--- config.mk ---
export PLATFORM = asap7
export DESIGN_NAME = timer_ctrl_flat
export DESIGN_NICKNAME = d
export VERILOG_FILES = /design/src/rtl/timer_pkg.sv /design/src/rtl/timer_ctrl_if.sv /design/src/rtl/timer_ctrl_countdown.sv /design/src/rtl/timer_ctrl.sv /design/src/flat_wrapper.sv
export SDC_FILE = /design/constraint.sdc
export NUM_CORES = 1
export LEC_CHECK = 0
export BUFFER_PORTS_ARGS = -buffer_cell BUFx2_ASAP7_75t_R
export CORE_ASPECT_RATIO = 0.7
export CORE_MARGIN = 1.5
export CORE_UTILIZATION = 62
export CORNER = TC
export CTS_CLUSTER_DIAMETER = 15
export DETAILED_ROUTE_END_ITERATION = 8
export HOLD_SLACK_MARGIN = 12.0
export PLACE_DENSITY = 0.94
export SETUP_SLACK_MARGIN = 5.0
export SYNTH_ARGS = -nofsm -noshare
export SYNTH_HDL_FRONTEND = slang
export SYNTH_HIERARCHICAL = 1
export SYNTH_MINIMUM_KEEP_SIZE = 0
export SYNTH_SLANG_ARGS = --single-unit
--- constraint.sdc ---
# times in ps, capacitances in fF
create_clock -name clock -period 434 [get_ports clock]
set_input_delay 0 -clock clock [delete_from_list [all_inputs] [get_ports clock]]
set_output_delay 0 -clock clock [all_outputs]
set_load 0.5 [all_outputs]
--- src/rtl/timer_pkg.sv ---
// Shared definitions for the timer controller: state encoding and default widths.
package timer_pkg;

    localparam int unsigned W_DEF  = 16;
    localparam int unsigned PW_DEF = 8;

    typedef enum logic {
        ST_IDLE = 1'b0,
        ST_RUN  = 1'b1
    } state_e;

endpackage

--- src/rtl/timer_ctrl_if.sv ---
// CSR-side bundle of the timer controller: configuration, control strobes and status.
interface timer_ctrl_if
    import timer_pkg::*;
#(
    parameter int unsigned W  = W_DEF,
    parameter int unsigned PW = PW_DEF
);

    logic [W-1:0]  cfg_period;
    logic [PW-1:0] cfg_prescale;
    logic          cfg_periodic;
    logic          start;
    logic          stop;
    logic          irq_ack;
    logic          busy;
    logic [W-1:0]  count;
    logic          expire;
    logic          irq;
    logic          overrun;

    modport master (
        output cfg_period, cfg_prescale, cfg_periodic, start, stop, irq_ack,
        input  busy, count, expire, irq, overrun
    );

    modport slave (
        input  cfg_period, cfg_prescale, cfg_periodic, start, stop, irq_ack,
        output busy, count, expire, irq, overrun
    );

endinterface

--- src/rtl/timer_ctrl_countdown.sv ---
// Loadable saturating down-counter: load on put, otherwise decrement and hold at zero.
module timer_ctrl_countdown #(
    parameter int unsigned W = 8
) (
    input  logic         clock,
    input  logic         reset,
    input  logic         put,
    input  logic [W-1:0] value,
    output logic [W-1:0] count
);

    logic [W-1:0] count_q;
    logic [W-1:0] count_d;

    always_comb begin
        count_d = count_q;
        if (put) begin
            count_d = value;
        end else if (count_q != '0) begin
            count_d = count_q - W'(1);
        end
    end

    always_ff @(posedge clock) begin
        if (reset) begin
            count_q <= '0;
        end else begin
            count_q <= count_d;
        end
    end

    assign count = count_q;

endmodule

--- src/rtl/timer_ctrl.sv ---
// Timer controller: prescaled down-counter with one-shot/periodic modes, expiry strobe,
// sticky irq and overrun. Configuration is shadowed at start.
module timer_ctrl
    import timer_pkg::*;
#(
    parameter int unsigned W  = W_DEF,
    parameter int unsigned PW = PW_DEF
) (
    input  logic         clock,
    input  logic         reset,
    timer_ctrl_if.slave  bus
);

    state_e        state_q, state_d;
    logic [W-1:0]  count_q, count_d;
    logic [W-1:0]  sh_period_q, sh_period_d;
    logic [PW-1:0] sh_prescale_q, sh_prescale_d;
    logic          sh_periodic_q, sh_periodic_d;
    logic          busy_q, busy_d;
    logic          expire_q, expire_d;
    logic          irq_q, irq_d;
    logic          overrun_q, overrun_d;

    logic [PW-1:0] presc;
    logic [PW-1:0] presc_value_c;
    logic          presc_put_c;
    logic          tick_c;
    logic          expiry_c;

    // Prescaler: reloaded at start and on every tick, idles down to zero otherwise.
    assign presc_value_c = bus.start ? bus.cfg_prescale : sh_prescale_q;
    assign presc_put_c   = bus.start || tick_c;

    timer_ctrl_countdown #(.W(PW)) u_presc (
        .clock (clock),
        .reset (reset),
        .put   (presc_put_c),
        .value (presc_value_c),
        .count (presc)
    );

    assign tick_c   = (state_q == ST_RUN) && (presc == '0);
    // stop and (re)start both suppress an expiry that would land on the same edge.
    assign expiry_c = tick_c && !bus.stop && !bus.start && (count_q == '0);

    always_comb begin
        state_d       = state_q;
        count_d       = count_q;
        sh_period_d   = sh_period_q;
        sh_prescale_d = sh_prescale_q;
        sh_periodic_d = sh_periodic_q;
        expire_d      = 1'b0;

        if (bus.start) begin
            sh_period_d   = bus.cfg_period;
            sh_prescale_d = bus.cfg_prescale;
            sh_periodic_d = bus.cfg_periodic;
        end

        if (bus.stop) begin
            state_d = ST_IDLE;
            count_d = '0;
        end else if (bus.start) begin
            state_d = ST_RUN;
            count_d = bus.cfg_period;
        end else if (tick_c) begin
            if (count_q != '0) begin
                count_d = count_q - W'(1);
            end else begin
                expire_d = 1'b1;
                if (sh_periodic_q) begin
                    count_d = sh_period_q;
                end else begin
                    state_d = ST_IDLE;
                end
            end
        end

        busy_d = (state_d == ST_RUN);

        // Set wins over acknowledge for both sticky flags.
        irq_d = irq_q;
        if (expiry_c) begin
            irq_d = 1'b1;
        end else if (bus.irq_ack) begin
            irq_d = 1'b0;
        end

        overrun_d = overrun_q;
        if (expiry_c && irq_q && !bus.irq_ack) begin
            overrun_d = 1'b1;
        end else if (bus.irq_ack && !expiry_c) begin
            overrun_d = 1'b0;
        end
    end

    always_ff @(posedge clock) begin
        if (reset) begin
            state_q       <= ST_IDLE;
            count_q       <= '0;
            sh_period_q   <= '0;
            sh_prescale_q <= '0;
            sh_periodic_q <= 1'b0;
            busy_q        <= 1'b0;
            expire_q      <= 1'b0;
            irq_q         <= 1'b0;
            overrun_q     <= 1'b0;
        end else begin
            state_q       <= state_d;
            count_q       <= count_d;
            sh_period_q   <= sh_period_d;
            sh_prescale_q <= sh_prescale_d;
            sh_periodic_q <= sh_periodic_d;
            busy_q        <= busy_d;
            expire_q      <= expire_d;
            irq_q         <= irq_d;
            overrun_q     <= overrun_d;
        end
    end

    assign bus.busy    = busy_q;
    assign bus.count   = count_q;
    assign bus.expire  = expire_q;
    assign bus.irq     = irq_q;
    assign bus.overrun = overrun_q;

endmodule

--- src/flat_wrapper.sv ---
// flat-port wrapper written by rule: the top's interface ports become plain ports
module timer_ctrl_flat import timer_pkg::*;
#(
    parameter int unsigned W  = W_DEF,
    parameter int unsigned PW = PW_DEF
)
  (clock, reset, bus_cfg_period, bus_cfg_prescale, bus_cfg_periodic, bus_start, bus_stop, bus_irq_ack, bus_busy, bus_count, bus_expire, bus_irq, bus_overrun);
  timer_ctrl_if #(.W(W), .PW(PW)) bus_i ();
  input  logic clock;
  input  logic reset;
  input wire logic [$bits(bus_i.cfg_period)-1:0] bus_cfg_period;
  input wire logic [$bits(bus_i.cfg_prescale)-1:0] bus_cfg_prescale;
  input wire logic [$bits(bus_i.cfg_periodic)-1:0] bus_cfg_periodic;
  input wire logic [$bits(bus_i.start)-1:0] bus_start;
  input wire logic [$bits(bus_i.stop)-1:0] bus_stop;
  input wire logic [$bits(bus_i.irq_ack)-1:0] bus_irq_ack;
  output wire logic [$bits(bus_i.busy)-1:0] bus_busy;
  output wire logic [$bits(bus_i.count)-1:0] bus_count;
  output wire logic [$bits(bus_i.expire)-1:0] bus_expire;
  output wire logic [$bits(bus_i.irq)-1:0] bus_irq;
  output wire logic [$bits(bus_i.overrun)-1:0] bus_overrun;
  assign bus_i.cfg_period = bus_cfg_period;
  assign bus_i.cfg_prescale = bus_cfg_prescale;
  assign bus_i.cfg_periodic = bus_cfg_periodic;
  assign bus_i.start = bus_start;
  assign bus_i.stop = bus_stop;
  assign bus_i.irq_ack = bus_irq_ack;
  assign bus_busy = bus_i.busy;
  assign bus_count = bus_i.count;
  assign bus_expire = bus_i.expire;
  assign bus_irq = bus_i.irq;
  assign bus_overrun = bus_i.overrun;
  timer_ctrl #(.W(W), .PW(PW)) u_core (.clock(clock), .reset(reset), .bus(bus_i));
endmodule
--- asap7_excerpts/config.mk ---
# Excerpt of asap7/config.mk
# The design's config.mk overrides what is set with ?=.
export DONT_USE_CELLS          = *x1p*_ASAP7* *xp*_ASAP7*
export DONT_USE_CELLS          += SDF* ICG*
export MIN_ROUTING_LAYER       ?= M2
export MIN_CLK_ROUTING_LAYER   ?= M4
export MAX_ROUTING_LAYER       ?= M7
--- asap7_excerpts/tech.lef ---
# Excerpt of asap7/lef/asap7_tech_1x_201209.lef
LAYER M2
  TYPE ROUTING ;
  DIRECTION HORIZONTAL ;
  WIDTH 0.018 ;
  PITCH 0.045 0.036 ;
END M2
LAYER M3
  TYPE ROUTING ;
  DIRECTION VERTICAL ;
  PITCH 0.036 ;
  WIDTH 0.018 ;
END M3
LAYER M4
  TYPE ROUTING ;
  DIRECTION HORIZONTAL ;
  PITCH 0.048 ;
  WIDTH 0.024 ;
END M4
LAYER M5
  TYPE ROUTING ;
  DIRECTION VERTICAL ;
  PITCH 0.048 ;
  WIDTH 0.024 ;
END M5
LAYER M6
  TYPE ROUTING ;
  DIRECTION HORIZONTAL ;
  PITCH 0.064 ;
  WIDTH 0.032 ;
END M6
LAYER M7
  TYPE ROUTING ;
  DIRECTION VERTICAL ;
  PITCH 0.064 ;
  WIDTH 0.032 ;
  TYPE ROUTING ;
  DIRECTION VERTICAL ;
END M7
# Excerpt of asap7/lef/asap7sc7p5t_28_R_1x_220121a.lef
SITE asap7sc7p5t
  CLASS CORE ;
  SIZE 0.054 BY 0.270 ;
END asap7sc7p5t
--- asap7_excerpts/setRC.tcl ---
# Excerpt of asap7/setRC.tcl
# kohm/um and fF/um, for estimates until the routed wires are extracted.
set_layer_rc -layer M2 -resistance 4.62311E-02 -capacitance 1.84542E-01
set_layer_rc -layer M3 -resistance 3.63251E-02 -capacitance 1.53955E-01
set_layer_rc -layer M4 -resistance 2.03083E-02 -capacitance 1.89434E-01
set_layer_rc -layer M5 -resistance 1.93005E-02 -capacitance 1.71593E-01
set_layer_rc -layer M6 -resistance 1.18619E-02 -capacitance 1.76146E-01
set_layer_rc -layer M7 -resistance 1.25311E-02 -capacitance 1.47030E-01
set_wire_rc -signal -resistance 3.23151E-02 -capacitance 1.73323E-01
set_wire_rc -clock -resistance 5.13971E-02 -capacitance 1.44549E-01
--- asap7_excerpts/cells.lib ---
/* Excerpt of the cell library that the flow read, with its values unchanged. Cells: for some kinds
   of gate, the type with the most total area after synthesis (run 1). Some cells of the worst setup
   path after synthesis (run 1) are included. Delay tables are given for some arcs of that path, cut
   to the rows and columns near its slews and loads. Of an arc's conditions, only those that set its
   delay on the path are kept. The other tables are samples, cut to their first index points. Units
   and nominal conditions, the same in each file, are given once. Other cells, attributes and tables
   are omitted. */
/* asap7/lib/NLDM/asap7sc7p5t_AO_RVT_TT_nldm_211120.lib.gz */
library (asap7sc7p5t_AO_RVT_TT_nldm_211120) {
  delay_model : table_lookup;
  capacitive_load_unit (1,ff);
  leakage_power_unit : "1pW";
  time_unit : "1ps";
  voltage_unit : "1V";
  nom_temperature : 25;
  nom_voltage : 0.7;
  operating_conditions (PVT_0P7V_25C) {
    process : 1;
    temperature : 25;
    voltage : 0.7;
  }
  lu_table_template (delay_template_7x7_x1) {
    variable_1 : input_net_transition;
    variable_2 : total_output_net_capacitance;
  }
  cell (AOI21x1_ASAP7_75t_R) {
    area : 0.11664;
    pin (Y) {
      direction : output;
      function : "(!A1 * !B) + (!A2 * !B)";
      timing () {
        related_pin : "B";
        timing_sense : negative_unate;
        timing_type : combinational;
        when : "(A1 * !A2)";
        cell_rise (delay_template_7x7_x1) {
          index_1 ("10, 20");
          index_2 ("2.88, 5.76, 11.52");
          values ( \
            "20.4118, 31.6265, 53.9589", \
            "23.5692, 34.8207, 57.2122" \
          );
        }
      }
    }
    pin (A1) {
      direction : input;
      capacitance : 1.11252;
      rise_capacitance : 1.09883;
      fall_capacitance : 1.11252;
    }
    pin (A2) {
      direction : input;
      capacitance : 0.963289;
      rise_capacitance : 0.963289;
      fall_capacitance : 0.962465;
    }
    pin (B) {
      direction : input;
      capacitance : 1.13437;
      rise_capacitance : 1.13437;
      fall_capacitance : 1.1324;
    }
  }
}
/* asap7/lib/NLDM/asap7sc7p5t_INVBUF_RVT_TT_nldm_220122.lib.gz */
library (asap7sc7p5t_INVBUF_RVT_TT_nldm_211120) {
  lu_table_template (delay_template_7x7_x1) {
    variable_1 : input_net_transition;
    variable_2 : total_output_net_capacitance;
  }
  cell (BUFx6f_ASAP7_75t_R) {
    area : 0.1458;
    pin (Y) {
      direction : output;
      function : "A";
      timing () {
        related_pin : "A";
        timing_sense : positive_unate;
        timing_type : combinational;
        cell_rise (delay_template_7x7_x1) {
          index_1 ("40, 80");
          index_2 ("2.88, 5.76, 11.52, 23.04");
          values ( \
            "24.7103, 27.1907, 31.4782, 39.4574", \
            "31.5073, 34.1041, 38.4662, 46.4557" \
          );
        }
      }
    }
    pin (A) {
      direction : input;
      capacitance : 1.20287;
      rise_capacitance : 1.20169;
      fall_capacitance : 1.20287;
    }
  }
  cell (INVx1_ASAP7_75t_R) {
    area : 0.04374;
    pin (Y) {
      direction : output;
      function : "!A";
      timing () {
        related_pin : "A";
        timing_sense : negative_unate;
        timing_type : combinational;
        cell_fall (delay_template_7x7_x1) {
          index_1 ("40, 80, 160");
          index_2 ("0.72, 1.44");
          values ( \
            "13.269, 17.8226", \
            "17.3575, 23.7179", \
            "22.5185, 31.2389" \
          );
        }
      }
    }
    pin (A) {
      direction : input;
      capacitance : 0.619928;
      rise_capacitance : 0.619928;
      fall_capacitance : 0.619647;
    }
  }
}
/* asap7/lib/NLDM/asap7sc7p5t_OA_RVT_TT_nldm_211120.lib.gz */
library (asap7sc7p5t_OA_RVT_TT_nldm_211120) {
  lu_table_template (delay_template_7x7_x1) {
    variable_1 : input_net_transition;
    variable_2 : total_output_net_capacitance;
  }
  cell (OA21x2_ASAP7_75t_R) {
    area : 0.10206;
    leakage_power () {
      value : 177.822;
    }
    pin (Y) {
      direction : output;
      function : "(A1 * B) + (A2 * B)";
    }
    pin (A1) {
      direction : input;
      capacitance : 0.554684;
      rise_capacitance : 0.547145;
      fall_capacitance : 0.554684;
    }
    pin (A2) {
      direction : input;
      capacitance : 0.584891;
      rise_capacitance : 0.583924;
      fall_capacitance : 0.584891;
    }
    pin (B) {
      direction : input;
      capacitance : 0.572654;
      rise_capacitance : 0.572654;
      fall_capacitance : 0.565111;
    }
  }
  cell (OA31x2_ASAP7_75t_R) {
    area : 0.2187;
    pin (Y) {
      direction : output;
      function : "(A1 * B1) + (A2 * B1) + (A3 * B1)";
      timing () {
        related_pin : "A3";
        timing_sense : positive_unate;
        timing_type : combinational;
        cell_fall (delay_template_7x7_x1) {
          index_1 ("20, 40");
          index_2 ("1.44, 2.88");
          values ( \
            "27.7707, 31.3022", \
            "32.913, 36.5482" \
          );
        }
      }
    }
    pin (A1) {
      direction : input;
      capacitance : 0.881756;
      rise_capacitance : 0.865563;
      fall_capacitance : 0.881756;
    }
    pin (A2) {
      direction : input;
      capacitance : 0.886317;
      rise_capacitance : 0.871746;
      fall_capacitance : 0.886317;
    }
    pin (A3) {
      direction : input;
      capacitance : 1.06364;
      rise_capacitance : 1.06364;
      fall_capacitance : 1.06217;
    }
    pin (B1) {
      direction : input;
      capacitance : 0.5018;
      rise_capacitance : 0.5018;
      fall_capacitance : 0.494049;
    }
  }
}
/* asap7/lib/NLDM/asap7sc7p5t_SEQ_RVT_TT_nldm_220123.lib */
library (asap7sc7p5t_SEQ_RVT_TT_nldm_220123) {
  lu_table_template (delay_template_7x7) {
    variable_1 : input_net_transition;
    variable_2 : total_output_net_capacitance;
  }
  power_lut_template (passive_power_template_7x1) {
    variable_1 : input_transition_time;
  }
  cell (DFFHQNx1_ASAP7_75t_R) {
    area : 0.2916;
    leakage_power () {
      value : 229.737;
    }
    pin (QN) {
      direction : output;
      function : "IQN";
      timing () {
        related_pin : "CLK";
        timing_sense : non_unate;
        timing_type : rising_edge;
        cell_rise (delay_template_7x7) {
          index_1 ("5, 10");
          index_2 ("1.44, 2.88, 5.76, 11.52");
          values ( \
            "51.7585, 59.6949, 73.0025, 96.6372", \
            "53.4897, 61.4278, 74.7336, 98.3684" \
          );
        }
      }
    }
    pin (CLK) {
      direction : input;
      capacitance : 0.474736;
      rise_capacitance : 0.474467;
      fall_capacitance : 0.474736;
      internal_power () {
        when : "(!D * !QN)";
        fall_power (passive_power_template_7x1) {
          index_1 ("5, 10");
          values ( \
            "0.573837, 0.570405" \
          );
        }
      }
    }
    pin (D) {
      direction : input;
      capacitance : 0.558822;
      rise_capacitance : 0.558822;
      fall_capacitance : 0.555706;
    }
    ff (IQN,IQNN) {
      clocked_on : "CLK";
      next_state : "!D";
    }
  }
}
/* asap7/lib/NLDM/asap7sc7p5t_SIMPLE_RVT_TT_nldm_211120.lib.gz */
library (asap7sc7p5t_SIMPLE_RVT_TT_nldm_211120) {
  lu_table_template (delay_template_7x7_x1) {
    variable_1 : input_net_transition;
    variable_2 : total_output_net_capacitance;
  }
  cell (NOR2x1_ASAP7_75t_R) {
    area : 0.08748;
    leakage_power () {
      value : 82.0628;
    }
    pin (Y) {
      direction : output;
      function : "(!A * !B)";
    }
    pin (A) {
      direction : input;
      capacitance : 1.00136;
      rise_capacitance : 0.963743;
      fall_capacitance : 1.00136;
    }
    pin (B) {
      direction : input;
      capacitance : 1.01718;
      rise_capacitance : 1.01718;
      fall_capacitance : 1.01471;
    }
  }
  cell (OR4x1_ASAP7_75t_R) {
    area : 0.10206;
    pin (Y) {
      direction : output;
      function : "(A) + (B) + (C) + (D)";
      timing () {
        related_pin : "C";
        timing_sense : positive_unate;
        timing_type : combinational;
        cell_fall (delay_template_7x7_x1) {
          index_1 ("10, 20");
          index_2 ("1.44, 2.88");
          values ( \
            "41.0928, 47.6996", \
            "43.1296, 49.7185" \
          );
        }
      }
    }
    pin (A) {
      direction : input;
      capacitance : 0.596175;
      rise_capacitance : 0.596175;
      fall_capacitance : 0.592498;
    }
    pin (B) {
      direction : input;
      capacitance : 0.551855;
      rise_capacitance : 0.541074;
      fall_capacitance : 0.551855;
    }
    pin (C) {
      direction : input;
      capacitance : 0.547777;
      rise_capacitance : 0.537029;
      fall_capacitance : 0.547777;
    }
    pin (D) {
      direction : input;
      capacitance : 0.567232;
      rise_capacitance : 0.554792;
      fall_capacitance : 0.567232;
    }
  }
}
Cells and area after synthesis (run 1), for the excerpt's cell types
{"cell": "DFFHQNx1", "n": 53, "area_um2": 15.455}
{"cell": "OA21x2", "n": 26, "area_um2": 2.654}
{"cell": "NOR2x1", "n": 23, "area_um2": 2.012}
{"cell": "AOI21x1", "n": 17, "area_um2": 1.983}
{"cell": "INVx1", "n": 36, "area_um2": 1.575}
{"cell": "OA31x2", "n": 3, "area_um2": 0.656}
{"cell": "OR4x1", "n": 3, "area_um2": 0.306}
{"cell": "BUFx6f", "n": 2, "area_um2": 0.292}
{"cell": "types not in the excerpt (27)", "n": 167, "area_um2": 17.788}
{"cell": "all cells", "n": 330, "area_um2": 42.719}

Cell delays on the worst setup path before layout (run 1)
OpenSTA, ideal clock, no wires.
{"block": "synth_path_start", "kind": "reg2reg", "launch_clock_arrival_ps": 0.0}
{"cell": "DFFHQNx1", "arc": "CLK to QN", "edges": "rise to rise", "in_slew_ps": 0.0, "output_load_fF": 4.48, "arc_delay_ps": 65.3}
{"cell": "INVx1", "arc": "A to Y", "edges": "rise to fall", "in_slew_ps": 50.2, "output_load_fF": 0.55, "arc_delay_ps": 13.1}
{"cell": "OR4x1", "arc": "C to Y", "edges": "fall to fall", "in_slew_ps": 14.7, "output_load_fF": 2.17, "arc_delay_ps": 45.4}
{"cell": "OA31x2", "arc": "A3 to Y", "edges": "fall to fall", "in_slew_ps": 24.0, "output_load_fF": 2.32, "arc_delay_ps": 31.0}
{"cell": "AOI21x1", "arc": "B to Y", "edges": "fall to rise", "in_slew_ps": 16.5, "output_load_fF": 6.77, "arc_delay_ps": 37.6}
{"cell": "BUFx6f", "arc": "A to Y", "edges": "rise to rise", "in_slew_ps": 64.6, "output_load_fF": 7.17, "arc_delay_ps": 32.5}
{"cell": "OA21x2", "arc": "A2 to Y", "edges": "rise to rise", "in_slew_ps": 16.5, "output_load_fF": 0.57, "arc_delay_ps": 21.8}
{"cell": "OA21x2", "arc": "B to Y", "edges": "rise to rise", "in_slew_ps": 8.8, "output_load_fF": 0.56, "arc_delay_ps": 20.4}
{"block": "synth_path_end", "t_arrival_ps": 267.1, "required_ps": 415.7, "setup_slack_ps": 148.6}

==> summary.md, run 1 <==
| Metric | Value |
|---|---|
| Number of H-tree levels | `2` |
| Final Cycle Share | `92.5%` |
| Routing usage on M3 | `18.5%` |
| Synth area leaders | `DFFHQNx1, OA21x2, NOR2x1` |
| Largest net degree at the start of global routing | `56` |
| Die X | `12.9 um` |
| F_max | `2490 MHz` |
| Crit path DAT | `445 ps` |
| Drc violations | `0` |
| Crit. End Element | `flip-flop` |
| Status | `completed` |
| CTS tree | `built` |
| Syn. warnings | `34` |
| Crit path launch type | `flip-flop` |
| Die Y | `9.95 um` |
| WL final | `966 um` |
| M4 Use GR | `2.72%` |
| Vias in the first global route | `3304` |
| Worst-Skew Late Latency | `59 ps` |
| Compound-gate portion of the synthesized area | `28.5%` |
| N_diodes | `0` |
| Critical Path RT | `477 ps` |
| Final ANT Viol Nets | `0` |
| Clock-pin transition on the worst setup and hold timing paths | `48 ps` |
| Peak supply drop | `2.37 mV` |
| Total CTS buffers | `5` |
| CP Class | `flip-flop to flip-flop` |
| RSZ-0062 raised after global routing | `no` |
| Pre-antenna DRT Iters | `4` |
| Slew HR | `42.5%` |
| Nets | `493` |
| Root Buffer | `BUFx2` |
| Initial Utilization | `64.0%` |
| Port Buffer Count | `49` |
| Post-synthesis adder-cell area fraction | `0%` |
| Row cnt | `25` |
| Final setup vio count | `0` |
| Die area | `128 um^2` |
| Core area | `66.7 um^2` |
| Vias | `3638` |
| HPWL after detailed placement | `613 um` |
| Crit path buffers/inverters | `0` |
| Peak per-stage delay on the critical path | `82 ps` |
| Resized cells post-CTS | `0` |
| Deepest clock path buffer count | `2` |
| Maximum fanout along the worst path | `19` |
| I/O pin count | `50` |
| Clock skew | `5.92 ps` |
| Gr ovfl total | `0` |
| CTS Sinks | `53` |
| Grt M2 use | `21.0%` |
| Tmin final | `401 ps` |
| Cell area after synthesis | `42.7 um^2` |
| Worst hold margin | `12.8 ps` |
| Setup TNS | `0 ps` |
| Leakage power | `44.8 nW` |
| Number of distinct library cells after synthesis | `35` |
| Largest area contributor in the netlist | `DFFHQNx1` |
| Gpl congestion | `0.555` |
| Pwr Density | `6960 nW/um^2` |
| Cell count after synthesis | `330` |
| Family with the most delay on the worst path | `compound AO/OA/AOI/OAI gates` |
| Wire length per cell | `1.88 um` |
| Global-route wire length before repair | `1560 um` |
| Via density | `7.08` |
| Worst hold path class | `input port to flip-flop` |
| # fillers | `282` |
| Crit path top cell by count | `AND5x2` |
| # Max-Cap Violations | `0` |
| Slew @ Worst Pin | `184 ps` |
| Syn nets | `360` |
| Post-route setup slack | `32.6 ps` |
| Post-place setup slack | `51.7 ps` |
| XOR/XNOR Fraction of Synth Area | `4.51%` |
| Synth Register Bits | `53` |
| Average size of a mapped cell | `0.129 um^2` |
| Crit path cell chain | `AND5x2 -> AND5x2 -> AOI21x1 -> OA211x2 -> AOI211x1` |
| Slowest CP cell | `DFFHQNx1` |
| Total Routing Usage GR | `9.18%` |
| Max-slew violation count | `0` |
| Yosys top cell area share | `36.2%` |
| Sequential share of the synthesized area | `36.2%` |
| # Post-CTS Setup Buffers | `0` |
| Final hold viol count | `0` |
| Grt peak-use layer | `M2` |
| Layout cell share with drive strength beyond 1 | `51.1%` |
| Number of DRC markers in iteration 0 | `38` |
| Largest family of logic cells by synthesized area | `compound AO/OA/AOI/OAI gates` |
| Syn-to-layout area delta | `26.3%` |
| Finished Core Util | `80.9%` |
| Simple-gate area share of the yosys netlist | `23.1%` |
## through the flow
step / std cells / total power [W] / area, um^2
2_1_floorplan: 330 / 0.000276 / 42.7
3_3_place_gp: 411 / 0.000286 / 46.2
3_5_place_dp: 411 / 0.000288 / 46.2
4_1_cts: 513 / 0.000372 / 53.9
5_1_grt: 514 / 0.000384 / 54.0
6_report: 514 / 0.000375 / 54.0
## cell usage after synthesis (all sizes together)
master	n
XOR2	2
OR2	4
OA211	15
OA31	3
AND5	6
AND2	16
OAI21	6
AO33	2
INV	37
AO221	1
NAND2	22
AO21	22
NOR2	23
AOI211	6
XNOR2	10
AND4	12
OR5	1
BUF	20
OR3	6
OAI22	1
NAND3	1
AO22	3
AO31	1
AOI21	17
AO32	2
AND3	9
OR4	3
OA21	26
DFFHQN	53
## cells in the final DEF (no fill, tap or decap)
| cell | synthesis | routed |
|---|---|---|
| AND3x1 | 9 | 9 |
| BUFx4f | 1 | 2 |
| BUFx3 | 2 | 2 |
| OAI22x1 | 1 | 1 |
| AO22x1 | 3 | 3 |
| INVx1 | 36 | 36 |
| NAND3x1 | 1 | 1 |
| DFFHQNx1 | 53 | 53 |
| AO32x1 | 2 | 2 |
| AO21x1 | 22 | 22 |
| BUFx10 | 0 | 1 |
| NAND2x1 | 22 | 22 |
| AND4x2 | 1 | 1 |
| XOR2x2 | 2 | 2 |
| AND2x2 | 16 | 16 |
| AO31x2 | 1 | 1 |
| OA211x2 | 15 | 15 |
| AO221x1 | 1 | 1 |
| OR5x1 | 1 | 1 |
| XNOR2x2 | 10 | 10 |
| BUFx2 | 15 | 149 |
| OR2x2 | 4 | 4 |
| OA31x2 | 3 | 3 |
| OR3x1 | 6 | 6 |
| AND5x1 | 4 | 4 |
| OA21x2 | 26 | 26 |
| AOI21x1 | 17 | 17 |
| OAI21x1 | 6 | 6 |
| NOR2x1 | 23 | 23 |
| AO33x2 | 2 | 2 |
| INVx2 | 1 | 1 |
| AND5x2 | 2 | 2 |
| OR4x1 | 3 | 3 |
| AOI211x1 | 6 | 6 |
| AND4x1 | 11 | 11 |
## per-layer routing
layer	wire length, um	up-vias
M6	0	0
M4	118	35
M1	-	1411
M3	470	303
M2	350	1889
M7	0	-
M5	26	0
## layout make-up
cell class | count | area (um^2) | share of cell area [%]
repair buffers | 146 | 10.7 | 19.8
inverters | 37 | 1.63 | 3.03
multi-input cells | 220 | 24.0 | 44.4
flip-flops and latches | 53 | 15.5 | 28.6
clock buffers | 8 | 0.802 | 1.49
well taps | 50 | 1.46 | 2.70
## cells by family (layout without fill, tap and decap cells)
kind of cell / Yosys count / in the layout
AO/OA/AOI/OAI: 105 / 105
AND/OR/NAND/NOR: 103 / 103
buffers and inverters: 57 / 191
flip-flops: 53 / 53
XOR/XNOR: 12 / 12
## state kept, by name, summed over array words and instances (netlist names)
signal                count
u_core/bus.expire         1
u_core/sh_period_q       16
u_core/bus.irq            1
u_core/sh_prescale_q      8
u_core/u_presc/count      8
u_core/bus.count         16
u_core/bus.busy           1
u_core/sh_periodic_q      1
u_core/bus.overrun        1
## path summary, 6_finish.rpt
check                                 end                   from  slack [ps]  cells after the start
hold reg to reg     u_core/sh_period_q[5]  u_core/sh_period_q[5]          68                      2
setup reg to reg      u_core/bus.count[5]    u_core/bus.count[1]          33                      5
setup / recovery      u_core/bus.count[5]    u_core/bus.count[1]          33                      5
hold / removal    u_core/u_presc/count[7]    bus_cfg_prescale[7]          13                      6
## where the power goes
| part | switching, W | internal [W] |
|---|---|---|
| Sequential | 0.0000105 | 0.000155 |
| Combinational | 0.0000625 | 0.0000715 |
| Clock | 0.0000460 | 0.0000298 |
| Total | 0.000119 | 0.000256 |
## worst reg2reg max path: stages (launching register included)
cell and delay [ps]:
DFFHQNx1 82, AND5x2 64, AND5x2 78, AOI21x1 71, OA211x2 77, AOI211x1 15
## repair_timing
item	in CTS	in global routing
hold endpoints to repair	52	1
endpoints found under the setup margin	0	0
hold buffers	94	1
Note: power is estimated with default switching activity, not from simulation.
==> run 2: changes to the inputs <==
- ABC_AREA: unset -> 0
- CELL_PAD_IN_SITES_DETAIL_PLACEMENT: unset -> 0
- CELL_PAD_IN_SITES_GLOBAL_PLACEMENT: unset -> 1
- CORE_UTILIZATION: 62 -> 49
- SKIP_LAST_GASP: unset -> 1
==> summary.md, run 2 (synthesis results as in run 1) <==
| Metric | Value |
|---|---|
| Status | `completed (unchanged)` |
| Hold Startpoint | `bus_cfg_prescale[2] (was bus_cfg_prescale[7])` |
| N_diodes | `0 (unchanged)` |
| Crit path cell chain | `AND5x2 -> AND5x2 -> AOI21x1 -> OA211x2 -> AOI211x1 (unchanged)` |
| Total CTS buffers | `5 (unchanged)` |
| Crit path launch type | `flip-flop (unchanged)` |
| Layout cell share with drive strength beyond 1 | `49.8% (was 51.1%)` |
| Via density | `6.79 (was 7.08)` |
| Initial Utilization | `50.8% (was 64.0%)` |
| Stages on worst setup path | `5 (unchanged)` |
| Crit. End Element | `flip-flop (unchanged)` |
| Reg2reg start | `u_core/bus.count[1] (unchanged)` |
| Clock skew | `4.42 ps (was 5.92 ps)` |
| # fillers | `446 (was 282)` |
| Post-CTS Hold Fix Bufs | `84 (was 94)` |
| Number of DRC markers in iteration 0 | `64 (was 38)` |
| CP startpoint | `u_core/bus.count[1] (unchanged)` |
| Resized cells post-CTS | `0 (unchanged)` |
| Nets | `482 (was 493)` |
| Port Buffer Count | `49 (unchanged)` |
| WL final | `898 um (was 966 um)` |
| Leakage power | `43.9 nW (was 44.8 nW)` |
| Final setup vio count | `0 (unchanged)` |
| Placed Cells | `417 (was 411)` |
| Post-route setup slack | `43.6 ps (was 32.6 ps)` |
| Tmin final | `390 ps (was 401 ps)` |
| F_max | `2560 MHz (was 2490 MHz)` |
| Most frequent cells in the layout | `BUFx2, DFFHQNx1, INVx1 (unchanged)` |
| Die Y | `10.8 um (was 9.95 um)` |
| Worst-Skew Late Latency | `59 ps (about the same)` |
| Max-slew violation count | `0 (unchanged)` |
| R2R Setup Slk | `44 ps (was 33 ps)` |
| Peak per-stage delay on the critical path | `79 ps (was 82 ps)` |
| Post-place setup slack | `48.5 ps (was 51.7 ps)` |
| Total power | `0.000367 W (was 0.000375 W)` |
| Critical Path RT | `480 ps (was 477 ps)` |
| Deepest clock path buffer count | `2 (unchanged)` |
| Number of H-tree levels | `2 (unchanged)` |
| Final Cycle Share | `90.0% (was 92.5%)` |
| Worst hold path class | `input port to flip-flop (unchanged)` |
| Reg2reg path depth | `5 (unchanged)` |
| Drc violations | `0 (unchanged)` |
| Family with the most delay on the worst path | `compound AO/OA/AOI/OAI gates (unchanged)` |
| Clock-pin transition on the worst setup and hold timing paths | `28 ps (was 48 ps)` |
| Wire length per cell | `1.77 um (was 1.88 um)` |
| Final hold viol count | `0 (unchanged)` |
| Global-route wire length before repair | `1450 um (was 1560 um)` |
| Maximum fanout along the worst path | `19 (unchanged)` |
| Vias | `3449 (was 3638)` |
| Post-Layout Cell Count | `508 (was 514)` |
| Pre-antenna DRT Iters | `3 (was 4)` |
| Slew @ Worst Pin | `174 ps (was 184 ps)` |
| Syn-to-layout area delta | `24.6% (was 26.3%)` |
| Design area | `53.2 um^2 (was 54.0 um^2)` |
| Crit path top cell by count | `AND5x2 (unchanged)` |
| CTS tree | `built (unchanged)` |
| Gpl congestion | `0.578 (was 0.555)` |
| Core area | `84.1 um^2 (was 66.7 um^2)` |
| # Post-CTS Setup Buffers | `0 (unchanged)` |
| Largest net degree at the start of global routing | `56 (unchanged)` |
| Most common cell after layout, fill and taps aside | `BUFx2 (unchanged)` |
| Vias in the first global route | `3160 (was 3304)` |
| I/O pin count | `50 (unchanged)` |
| CTS Sinks | `53 (unchanged)` |
| Crit path buffers/inverters | `0 (unchanged)` |
| Die area | `153 um^2 (was 128 um^2)` |
| Total Routing Usage GR | `7.43% (was 9.18%)` |
| WHS Endpoint | `u_core/sh_prescale_q[2] (was u_core/u_presc/count[7])` |
| Setup TNS | `0 ps (unchanged)` |
| Die X | `14.2 um (was 12.9 um)` |
| # Max-Cap Violations | `0 (unchanged)` |
| Peak supply drop | `4.09 mV (was 2.37 mV)` |
| Pwr Density | `6900 nW/um^2 (was 6960 nW/um^2)` |
| Root Buffer | `BUFx4 (was BUFx2)` |
| RSZ-0062 raised after global routing | `no (unchanged)` |
| Slowest CP cell | `DFFHQNx1 (unchanged)` |
| Crit path DAT | `436 ps (was 445 ps)` |
| Placed Area | `46.4 um^2 (was 46.2 um^2)` |
| Gr ovfl total | `0 (unchanged)` |
| Row cnt | `28 (was 25)` |
| FF-to-FF End | `u_core/bus.count[5] (unchanged)` |
| Slew HR | `45.7% (was 42.5%)` |
| Final ANT Viol Nets | `0 (unchanged)` |
| CP Class | `flip-flop to flip-flop (unchanged)` |
| Hold Path Stages | `5 (was 6)` |
| HPWL after detailed placement | `603 um (was 613 um)` |
==> run 2: cell count changes in the layout (fill, tap and decap cells not counted), sizes merged <==
cell	previous run	this run
BUF	154	142
==> run 2: cell type report <==
cell class                 count  area, um^2  area share [%]
timing repair buffer         135        9.87            18.5
sequential                    53        15.5            29.0
multi-input combinational    220        24.0            45.0
inverter                      37        1.63            3.07
tap                           56        1.63            3.07
clock buffer                   7       0.700            1.31
==> run 2: metrics by stage <==
stage                     hold slack (ps)  util, %
after floorplan                     -4.67        -
final                                14.1     63.3
after detailed placement             26.9     55.2
after global routing                 12.6     63.3
after CTS                            12.7     63.3
after global placement               27.6     55.2
==> run 2: worst min-delay path, stage by stage <==
cell and delay (ps):
BUFx2 15, BUFx2 17, BUFx2 17, AO21x1 21, AND2x2 19
==> run 2: power by group <==
| group | internal (W) | total (W) | leakage (nW) | switching [W] |
|---|---|---|---|---|
| logic | 0.0000700 | 0.000130 | 31.2 | 0.0000601 |
| registers | 0.000156 | 0.000166 | 11.9 | 0.0000103 |
| clock network | 0.0000276 | 0.0000713 | 0.801 | 0.0000437 |
| total | 0.000253 | 0.000367 | 43.9 | 0.000114 |
==> run 2: metal layers <==
| layer | wire, um | up-vias | track usage, % |
|---|---|---|---|
| M1 | - | 1388 | - |
| M2 | 364 | 1821 | 17.8 |
| M3 | 405 | 207 | 13.4 |
| M4 | 96 | 33 | 2.80 |
| M5 | 31 | 0 | 2.24 |
| M6 | 0 | 0 | 0 |
| M7 | 0 | - | 0 |
==> run 2: worst max path at each step <==
stage	end	slack [ps]
final	u_core/bus.count[5]	44
after global routing	u_core/bus.count[6]	30
after CTS	u_core/bus.count[6]	46
after detailed placement	u_core/bus.count[6]	49
after global placement	u_core/bus.count[6]	57
after floorplan	u_core/bus.count[0]	149
==> run 3: changes to the inputs <==
==> constraint.sdc (replaced) <==
# times in ps, capacitances in fF
create_clock -name clock -period 434 [get_ports clock]
set_input_delay 43.4 -clock clock [delete_from_list [all_inputs] [get_ports clock]]
set_output_delay 43.4 -clock clock [all_outputs]
set_load 0.5 [all_outputs]
==> summary.md, run 3 (synthesis results as in run 1) <==
| Metric | Value |
|---|---|
| Status | `completed (unchanged)` |
| Pre-antenna DRT Iters | `2 (was 3)` |
| Register area | `15.5 um^2 (unchanged)` |
| Vias in the first global route | `2888 (was 3160)` |
| # Max-Cap Violations | `0 (unchanged)` |
| Total CTS buffers | `5 (unchanged)` |
| Slowest CP cell | `DFFHQNx1 (unchanged)` |
| Row cnt | `28 (unchanged)` |
| Slew HR | `46.4% (was 45.7%)` |
| Crit path DAT | `441 ps (was 436 ps)` |
| Critical Path RT | `479 ps (was 480 ps)` |
| Die area | `153 um^2 (unchanged)` |
| Stages on worst setup path | `5 (unchanged)` |
| Maximum fanout along the worst path | `19 (unchanged)` |
| Syn-to-layout area delta | `13.8% (was 24.6%)` |
| Family with the most delay on the worst path | `compound AO/OA/AOI/OAI gates (unchanged)` |
| Nets | `408 (was 482)` |
| Gr ovfl total | `0 (unchanged)` |
| Crit path buffers/inverters | `0 (unchanged)` |
| Die X | `14.2 um (unchanged)` |
| Number of DRC markers in iteration 0 | `60 (was 64)` |
| Global-route wire length before repair | `1360 um (was 1450 um)` |
| Crit. End Element | `flip-flop (unchanged)` |
| Via density | `7.19 (was 6.79)` |
| Post-place setup slack | `48.1 ps (was 48.5 ps)` |
| Crit path to | `u_core/bus.count[5] (unchanged)` |
| CP startpoint | `u_core/bus.count[1] (unchanged)` |
| Int Pwr | `0.000286 W (was 0.000253 W)` |
| Post-CTS Hold Fix Bufs | `10 (was 84)` |
| Drc violations | `0 (unchanged)` |
| Max-slew violation count | `0 (unchanged)` |
| CP Class | `flip-flop to flip-flop (unchanged)` |
| Switching share of power | `28.8% (was 31.1%)` |
| Reg2reg start | `u_core/bus.count[1] (unchanged)` |
| Grt peak-use layer | `M2 (unchanged)` |
| Largest net degree at the start of global routing | `56 (unchanged)` |
| Peak supply drop | `8.67 mV (was 4.09 mV)` |
| Reg2reg path depth | `5 (unchanged)` |
| Final ANT Viol Nets | `0 (unchanged)` |
| Gpl congestion | `0.575 (was 0.578)` |
| Total Routing Usage GR | `6.90% (was 7.43%)` |
| Share of total power in the clock network | `29.2% (was 19.4%)` |
| Combinational share of power | `29.5% (was 35.4%)` |
| I/O pin count | `50 (unchanged)` |
| Final hold viol count | `0 (unchanged)` |
| # fillers | `465 (was 446)` |
| Leakage power | `39.6 nW (was 43.9 nW)` |
| Clock skew | `4.96 ps (was 4.42 ps)` |
| # Post-CTS Setup Buffers | `0 (unchanged)` |
| Peak per-stage delay on the critical path | `78 ps (was 79 ps)` |
| Crit path launch type | `flip-flop (unchanged)` |
| Initial Utilization | `50.8% (unchanged)` |
| CTS Sinks | `53 (unchanged)` |
| Psw | `0.000116 W (was 0.000114 W)` |
| Final Cycle Share | `91.1% (was 90.0%)` |
| Port Buffer Count | `49 (unchanged)` |
| Pwr Density | `8260 nW/um^2 (was 6900 nW/um^2)` |
| Routing usage on M3 | `11.9% (was 13.4%)` |
| Deepest clock path buffer count | `2 (unchanged)` |
| Final setup vio count | `0 (unchanged)` |
| HPWL after detailed placement | `609 um (was 603 um)` |
| CTS tree | `built (unchanged)` |
| Area of the multi-input gates | `24.0 um^2 (unchanged)` |
| Tmin final | `396 ps (was 390 ps)` |
| Resized cells post-CTS | `0 (unchanged)` |
| Worst hold path class | `input port to flip-flop (unchanged)` |
| Placed Area | `46.4 um^2 (unchanged)` |
| F_max | `2530 MHz (was 2560 MHz)` |
| Worst-Skew Late Latency | `60 ps (was 59 ps)` |
| Die Y | `10.8 um (unchanged)` |
| Grt M2 use | `17.3% (was 17.8%)` |
| Number of H-tree levels | `2 (unchanged)` |
| Crit path top cell by count | `AND5x2 (unchanged)` |
| M4 Use GR | `2.70% (was 2.80%)` |
| Post-route setup slack | `38.4 ps (was 43.6 ps)` |
| Wire length per cell | `1.92 um (was 1.77 um)` |
| RSZ-0062 raised after global routing | `no (unchanged)` |
| Crit path cell chain | `AND5x2 -> AND5x2 -> AOI21x1 -> OA211x2 -> AOI211x1 (unchanged)` |
| Design area | `48.6 um^2 (was 53.2 um^2)` |
| Layout cell share with drive strength beyond 1 | `40.1% (was 49.8%)` |
| Clock-pin transition on the worst setup and hold timing paths | `31 ps (was 28 ps)` |
| FF-to-FF End | `u_core/bus.count[5] (unchanged)` |
| R2R Setup Slk | `38 ps (was 44 ps)` |
| WL final | `837 um (was 898 um)` |
| Most common cell after layout, fill and taps aside | `BUFx2 (unchanged)` |
| N_diodes | `0 (unchanged)` |
| Slew @ Worst Pin | `171 ps (was 174 ps)` |
| Sequential Power Share | `41.3% (was 45.2%)` |
| Core area | `84.1 um^2 (unchanged)` |
| Vias | `3127 (was 3449)` |
| Root Buffer | `BUFx4 (unchanged)` |
| Most frequent cells in the layout | `BUFx2, DFFHQNx1, INVx1 (unchanged)` |
| Setup TNS | `0 ps (unchanged)` |
==> run 3: changes by cell type in the layout (fill, tap and decap cells not counted), sizes merged <==
cell,change
BUF,-73
==> run 3: worst min path at each step <==
stage	slack [ps]	to	depth (start not counted)	startpoint
floorplan	39	u_core/u_presc/count[7]	1	reset
global placement	62	u_core/sh_period_q[7]	3	u_core/sh_period_q[7]
detailed placement	63	u_core/sh_period_q[7]	3	u_core/sh_period_q[7]
CTS	17	u_core/sh_period_q[1]	4	bus_cfg_period[1]
global route	17	u_core/sh_period_q[5]	4	bus_cfg_period[5]
finish	17	u_core/sh_period_q[1]	4	bus_cfg_period[1]
==> run 3: power groups by stage <==
stage                     logic [W]  clock network, W  registers [W]
after floorplan            0.000106                 0       0.000170
after global placement     0.000116                 0       0.000172
after detailed placement   0.000116                 0       0.000172
after CTS                  0.000118          0.000118       0.000166
after global routing       0.000124          0.000122       0.000166
final                      0.000118          0.000117       0.000166
==> run 3: worst reg2reg max path, stage delays in order, from the launching register on <==
cell and delay (ps):
DFFHQNx1 78, AND5x2 63, AND5x2 76, AOI21x1 71, OA211x2 76, AOI211x1 16
==> run 3: area by class of cell <==
class | instances | share of cell area, %
clock buffer | 8 | 3.00
inverter | 37 | 3.36
sequential | 53 | 31.8
multi-input combinational | 220 | 49.3
timing repair buffer | 61 | 9.21
tap | 56 | 3.36
==> run 3: per-stage QoR <==
stage          hold WS (ps)  utilization, %  cells  total power [W]
6_report               17.5            57.8    435         0.000402
3_3_place_gp           61.8            55.2    417         0.000287
2_1_floorplan          38.7               -    330         0.000276
3_5_place_dp           63.2            55.2    417         0.000288
4_1_cts                16.6            57.8    435         0.000402
5_1_grt                17.4            57.8    435         0.000412
==> run 3: per-layer routing <==
| metal | wire [um] | vias up |
|---|---|---|
| M7 | 0 | - |
| M6 | 0 | 0 |
| M5 | 30 | 0 |
| M4 | 81 | 30 |
| M3 | 356 | 177 |
| M2 | 369 | 1679 |
| M1 | - | 1241 |
